--- config.mk ---
export PLATFORM = asap7
export DESIGN_NAME = voq_sched
export DESIGN_NICKNAME = d
export VERILOG_FILES = /design/src/rtl/voq_sched_pkg.sv /design/src/rtl/voq_sched_rr_pick.sv /design/src/rtl/voq_sched.sv
export SDC_FILE = /design/constraint.sdc
export NUM_CORES = 1
export LEC_CHECK = 0
export BUFFER_PORTS_ARGS = -buffer_cell BUFx2_ASAP7_75t_R
export CORE_AREA = 2 2 13.5 13.7
export CORNER = TC
export CTS_CLUSTER_DIAMETER = 30
export DETAILED_ROUTE_END_ITERATION = 10
export DIE_AREA = 0 0 15.5 15.7
export PLACE_DENSITY = 0.59
export SLEW_MARGIN = 30
export SYNTH_ARGS = -nofsm -noshare
export SYNTH_HDL_FRONTEND = slang
export SYNTH_SLANG_ARGS = --single-unit
--- constraint.sdc ---
# times in ps, capacitances in fF
create_clock -name clk -period 330 [get_ports clk]
set_input_delay 33 -clock clk [delete_from_list [all_inputs] [get_ports clk]]
set_output_delay 33 -clock clk [all_outputs]
set_load 2 [all_outputs]
--- src/rtl/voq_sched_pkg.sv ---
// Shared types and helpers for the VOQ crossbar scheduler.
package voq_sched_pkg;

  typedef enum logic [1:0] {
    IDLE = 2'd0,
    SCAN = 2'd1,
    DONE = 2'd2
  } state_t;

  localparam int MAX_PORTS = 16;

  function automatic int next_idx(input int idx, input int n);
    return (idx + 1) % n;
  endfunction

endpackage

--- src/rtl/voq_sched_rr_pick.sv ---
// Combinational rotating-priority finder: first egress at or after start that is
// non-empty and not yet taken.
module rr_pick #(
  parameter int N_PORTS = 4
) (
  input  logic [$clog2(N_PORTS)-1:0] start,
  input  logic [N_PORTS-1:0]         empty,
  input  logic [N_PORTS-1:0]         taken,
  output logic                       found,
  output logic [$clog2(N_PORTS)-1:0] idx
);

  localparam int SEL_W = $clog2(N_PORTS);

  always_comb begin
    logic [SEL_W-1:0] cand;
    found = 1'b0;
    idx   = '0;
    cand  = '0;
    // Walk from the farthest candidate back so the nearest one wins last.
    for (int k = N_PORTS - 1; k >= 0; k--) begin
      cand = start + SEL_W'(k);
      if (!empty[cand] && !taken[cand]) begin
        found = 1'b1;
        idx   = cand;
      end
    end
  end

endmodule

--- src/rtl/voq_sched.sv ---
// N-port VOQ crossbar scheduler: one ingress is matched per SCAN cycle.
// Define VOQ_SCHED_RR_EN for round-robin pointers; otherwise static priority.
module voq_sched
  import voq_sched_pkg::*;
#(
  parameter int N_PORTS = 4,
  parameter int SEL_W   = $clog2(N_PORTS)
) (
  input  logic                         clk,
  input  logic                         reset,
  input  logic                         sched_en,
  output logic                         sched_ready,
  input  logic [N_PORTS-1:0]           is_busy,
  input  logic [N_PORTS*SEL_W-1:0]     busy_voq_num,
  input  logic [N_PORTS*N_PORTS-1:0]   voq_empty,
  output logic [N_PORTS*SEL_W-1:0]     sched_sel,
  output logic [N_PORTS-1:0]           sched_sel_en,
  output logic                         sched_done
);

  state_t state_reg, state_next;

  logic [SEL_W-1:0]           scan_idx_reg;
  logic [SEL_W-1:0]           scan_cnt_reg;
  logic [N_PORTS-1:0]         busy_snap_reg;
  logic [N_PORTS*SEL_W-1:0]   busy_num_snap_reg;
  logic [N_PORTS*N_PORTS-1:0] empty_snap_reg;
  logic [N_PORTS-1:0]         taken_reg;
  logic [SEL_W-1:0]           stage_sel_reg [N_PORTS];
  logic [N_PORTS-1:0]         stage_en_reg;
  logic [SEL_W-1:0]           sched_sel_reg [N_PORTS];
  logic [N_PORTS-1:0]         sched_sel_en_reg;
  logic                       sched_done_reg;

  logic [N_PORTS-1:0] empty_row    [N_PORTS];
  logic [SEL_W-1:0]   busy_num_row [N_PORTS];
  logic [SEL_W-1:0]   busy_in_row  [N_PORTS];
  logic [N_PORTS-1:0] taken_init;
  logic [SEL_W-1:0]   cur_rr;
  logic [SEL_W-1:0]   start_ingress;
  logic               cur_busy;
  logic               pick_found;
  logic [SEL_W-1:0]   pick_idx;

  for (genvar gi = 0; gi < N_PORTS; gi++) begin : g_rows
    assign empty_row[gi]    = empty_snap_reg[gi*N_PORTS +: N_PORTS];
    assign busy_num_row[gi] = busy_num_snap_reg[gi*SEL_W +: SEL_W];
    assign busy_in_row[gi]  = busy_voq_num[gi*SEL_W +: SEL_W];
    assign sched_sel[gi*SEL_W +: SEL_W] = sched_sel_reg[gi];
  end

  // Egresses held by mid-packet ingresses are unavailable to the picker.
  always_comb begin
    taken_init = '0;
    for (int i = 0; i < N_PORTS; i++) begin
      if (is_busy[i]) taken_init[busy_in_row[i]] = 1'b1;
    end
  end

  assign cur_busy = busy_snap_reg[scan_idx_reg];

  rr_pick #(.N_PORTS(N_PORTS)) u_pick (
    .start (cur_rr),
    .empty (empty_row[scan_idx_reg]),
    .taken (taken_reg),
    .found (pick_found),
    .idx   (pick_idx)
  );

`ifdef VOQ_SCHED_RR_EN
  logic [SEL_W-1:0] rr_ptr_reg [N_PORTS];
  logic [SEL_W-1:0] start_ingress_reg;

  always_ff @(posedge clk) begin
    if (reset) begin
      for (int i = 0; i < N_PORTS; i++) rr_ptr_reg[i] <= '0;
      start_ingress_reg <= '0;
    end else begin
      if (state_reg == SCAN && !cur_busy && pick_found)
        rr_ptr_reg[scan_idx_reg] <= SEL_W'(next_idx(int'(pick_idx), N_PORTS));
      if (state_reg == DONE)
        start_ingress_reg <= SEL_W'(next_idx(int'(start_ingress_reg), N_PORTS));
    end
  end

  assign cur_rr        = rr_ptr_reg[scan_idx_reg];
  assign start_ingress = start_ingress_reg;
`else
  assign cur_rr        = '0;
  assign start_ingress = '0;
`endif

  always_comb begin
    state_next = state_reg;
    case (state_reg)
      IDLE:    if (sched_en) state_next = SCAN;
      SCAN:    if (scan_cnt_reg == SEL_W'(N_PORTS - 1)) state_next = DONE;
      DONE:    state_next = IDLE;
      default: state_next = IDLE;
    endcase
  end

  always_ff @(posedge clk) begin
    if (reset) begin
      state_reg         <= IDLE;
      scan_idx_reg      <= '0;
      scan_cnt_reg      <= '0;
      busy_snap_reg     <= '0;
      busy_num_snap_reg <= '0;
      empty_snap_reg    <= '0;
      taken_reg         <= '0;
      stage_en_reg      <= '0;
      sched_sel_en_reg  <= '0;
      sched_done_reg    <= 1'b0;
      for (int i = 0; i < N_PORTS; i++) begin
        stage_sel_reg[i] <= '0;
        sched_sel_reg[i] <= '0;
      end
    end else begin
      state_reg      <= state_next;
      sched_done_reg <= 1'b0;
      case (state_reg)
        IDLE: begin
          if (sched_en) begin
            busy_snap_reg     <= is_busy;
            busy_num_snap_reg <= busy_voq_num;
            empty_snap_reg    <= voq_empty;
            taken_reg         <= taken_init;
            sched_sel_en_reg  <= '0;
            scan_idx_reg      <= start_ingress;
            scan_cnt_reg      <= '0;
          end
        end
        SCAN: begin
          if (cur_busy) begin
            stage_sel_reg[scan_idx_reg] <= busy_num_row[scan_idx_reg];
            stage_en_reg[scan_idx_reg]  <= 1'b1;
          end else if (pick_found) begin
            stage_sel_reg[scan_idx_reg] <= pick_idx;
            stage_en_reg[scan_idx_reg]  <= 1'b1;
            taken_reg[pick_idx]         <= 1'b1;
          end else begin
            stage_sel_reg[scan_idx_reg] <= '0;
            stage_en_reg[scan_idx_reg]  <= 1'b0;
          end
          scan_idx_reg <= SEL_W'(next_idx(int'(scan_idx_reg), N_PORTS));
          scan_cnt_reg <= scan_cnt_reg + 1'b1;
        end
        DONE: begin
          sched_sel_reg    <= stage_sel_reg;
          sched_sel_en_reg <= stage_en_reg;
          sched_done_reg   <= 1'b1;
        end
        default: ;
      endcase
    end
  end

  assign sched_ready  = (state_reg == IDLE);
  assign sched_sel_en = sched_sel_en_reg;
  assign sched_done   = sched_done_reg;

endmodule
==> key figures <==
Run status
  • Outcome: completed

Setup path
  • CP endpoint: stage_en_reg[3]
  • Crit path required time: 387 ps
  • Worst r2r dst: stage_en_reg[3]
  • Cell chain of the critical path: INVx2 -> AND2x6 -> AO221x2 -> OR4x2 -> OR2x2 -> OA211x2
  • Worst Path Max Fanout: 10
  • Worst Setup Path Type: reg -> reg
  • CP startpoint: scan_idx_reg[1]
  • Worst R2R Start: scan_idx_reg[1]
  • Crit path buf inv count: 1
  • Critical path's slowest cell: DFFHQNx1
  • FF-to-FF setup slack: 13 ps
  • CP Capture Type: flop
  • Reg2reg path depth: 6
  • CP peak stage delay: 77 ps
  • Worst EP arrival: 374 ps
  • Worst Setup Start Kind: flop
  • CP top delay family: simple AND/OR/NAND/NOR gates
  • Critical path depth: 6

Timing
  • Worst-Margin Slew: 106 ps
  • Clock skew: 3.83 ps
  • Max Clk Rate: 3.16 GHz
  • Final slew viol count: 0
  • Fin. Hold Viols: 0
  • RSZ-0062 raised after global routing: false
  • Count of final setup violators: 0
  • Sum Neg Setup Slack: 0 ps
  • Period Utilization, post-route: 0.960
  • Max-Slew Margin vs Limit: 0.670
  • Final min period: 317 ps
  • Hold slack: 1.65 ps

Placement
  • Placed instance area: 51.1 um^2
  • Post-DP HPWL: 705 um
  • Placed Cells incl. Taps: 470
  • Final GP Congestion: 0.556
  • PortBufs: 44

Layout
  • Final Non-Filler Cells: 500
  • Commonest non-fill, non-tap cell in the layout: DFFHQNx1
  • Area delta synth->final: 16.9%
  • Final-stage net count: 443
  • Largest register FFs: 16
  • Diodes inserted: 0
  • Layout cell share with drive strength beyond 1: 0.430
  • Most frequent cells in the layout: 63 x DFFHQNx1, 60 x BUFx2, 49 x OA211x2, 45 x INVx1, 40 x NAND2x1
  • Post-route cell area: 54.1 um^2

CTS
  • CTS clock-pin slew for the worst setup and hold paths: 21 ps
  • Setup bufs post-CTS: 0
  • Clock sinks: 63
  • Total CTS buffers: 9
  • Clk Latency, worst-skew pair: 62 ps
  • CTS root buf: BUFx4
  • CTS tree: done
  • Clk buf depth: 2
  • Post_cts resized: 0
  • H-tree depth: 3

Logic synthesis
  • Mapped Cells: 354
  • Synth Register Bits: 63
  • Sequential element share of the synthesized area: 0.397
  • Unique masters post-synth: 34
  • Synth async-reset ratio: 0
  • Ys Warns: 1
  • Syn Nets: 385
  • Ys flop type: DFFHQNx1
  • Avg Cell Area, Syn: 0.131 um^2
  • Synthesized area: 46.3 um^2

Die
  • # IOs: 45
  • FP Rows: 42
  • Die width: 15.5 um
  • Initial cell density of the core: 0.357
  • Core Box Area: 130 um^2
  • Die area: 243 um^2
  • Chip height: 15.7 um

Min path
  • Hold Path Depth: 2
  • Path type of the worst min-delay path: in -> reg

Routing
  • M4 wire length: 61 um
  • M2 WL: 406 um
  • DR WL/cell: 1.89 um
  • Vias: 3355
  • Vias/cell: 6.71
  • Final WL: 945 um
  • Initial DRC count: 108
  • Detail Route Antenna Nets: 0
  • Drt drc: 0
  • First drt pass iteration count: 4
  • M3 wire len: 428 um

Global routing
  • Vias in the first global route: 3068
  • Grt ovf: 0
  • First-pass GRT wire length: 1500 um
  • Largest net degree at the start of global routing: 56
  • Overall Global Routing Usage: 0.0473

Power
  • VDD IR-drop max: 2690 uV
  • Leakage: 0.0463 uW
  • PwrDens: 10400 nW/um^2
  • Total Power: 560 uW

Flow run
  • Max-cap check violation count: 0
power breakdown:
group          internal [uW]  switching [uW]  total (uW)
Clock                    107            79.4         186
Sequential               243            10.7         254
Combinational           59.6            61.0         121
worst min path at each step:
stage / start / to / slack, ps
after floorplan: busy_voq_num[0] / busy_num_snap_reg[0] / 52
after global placement: stage_sel_reg[6] / stage_sel_reg[6] / 62
after detailed placement: stage_sel_reg[6] / stage_sel_reg[6] / 62
after CTS: voq_empty[14] / empty_snap_reg[14] / 0.1
after global routing: voq_empty[1] / empty_snap_reg[1] / 0.2
final: reset / state_reg[0] / 2
cells in the mapped netlist (all sizes together), types with 3 or more instances:
library cell	count	area, um^2
OAI22	4	0.583
AND2	22	2.13
AO21	27	2.36
NOR2	5	0.496
OA211	49	5.72
INV	47	2.08
OR3	11	0.962
DFFHQN	63	18.4
AO32	4	0.467
NAND2	40	3.50
AND4	5	0.510
OA21	3	0.306
AO33	8	1.17
AOI21	8	0.933
OR2	4	0.350
OAI21	5	0.583
AO221	5	0.744
OR4	4	0.423
BUF	24	2.10
AOI221	5	1.02
AND3	6	0.525
cell type report:
class                   instances  area (um^2)
fillers                       641         75.7
inverters                      47         2.08
clock inverters                 1       0.0729
clock buffers                  14         1.87
multi-input cells             220         23.8
repair buffers                 71         5.53
flip-flops and latches         63         18.4
well taps                      84         2.45
cell families after synthesis:
family	after synthesis	synth area share
AO/OA/AOI/OAI	122	0.317
AND/OR/NAND/NOR	98	0.196
buffers and inverters	71	0.0904
flip-flops	63	0.397
worst register-to-register path, stage delays in order (launching register included):
cell and delay, ps:
DFFHQNx1 77, INVx2 25, AND2x6 35, AO221x2 47, OR4x2 61, OR2x2 36, OA211x2 32
per-stage QoR:
stage / util / setup slack, ps
after floorplan: - / 10.7
after global placement: 0.394 / 24.6
after detailed placement: 0.394 / 18.8
after CTS: 0.413 / 15.1
after global routing: 0.417 / 4.48
final: 0.417 / 13.2
repair_timing:
action / CTS / global route
endpoints found under the setup margin: 0 / 0
hold buffers: 8 / 7
endpoints found under the hold margin: 8 / 7
routing by layer:
metal	part of all wire	GRT usage	vias to the layer above
M7	0	0	-
M6	0	0	0
M5	0.052	0.0194	0
M4	0.065	0.0206	39
M3	0.45	0.0871	146
M2	0.43	0.104	1794
M1	-	-	1376
No activity file was read; power rests on OpenSTA's default activity.
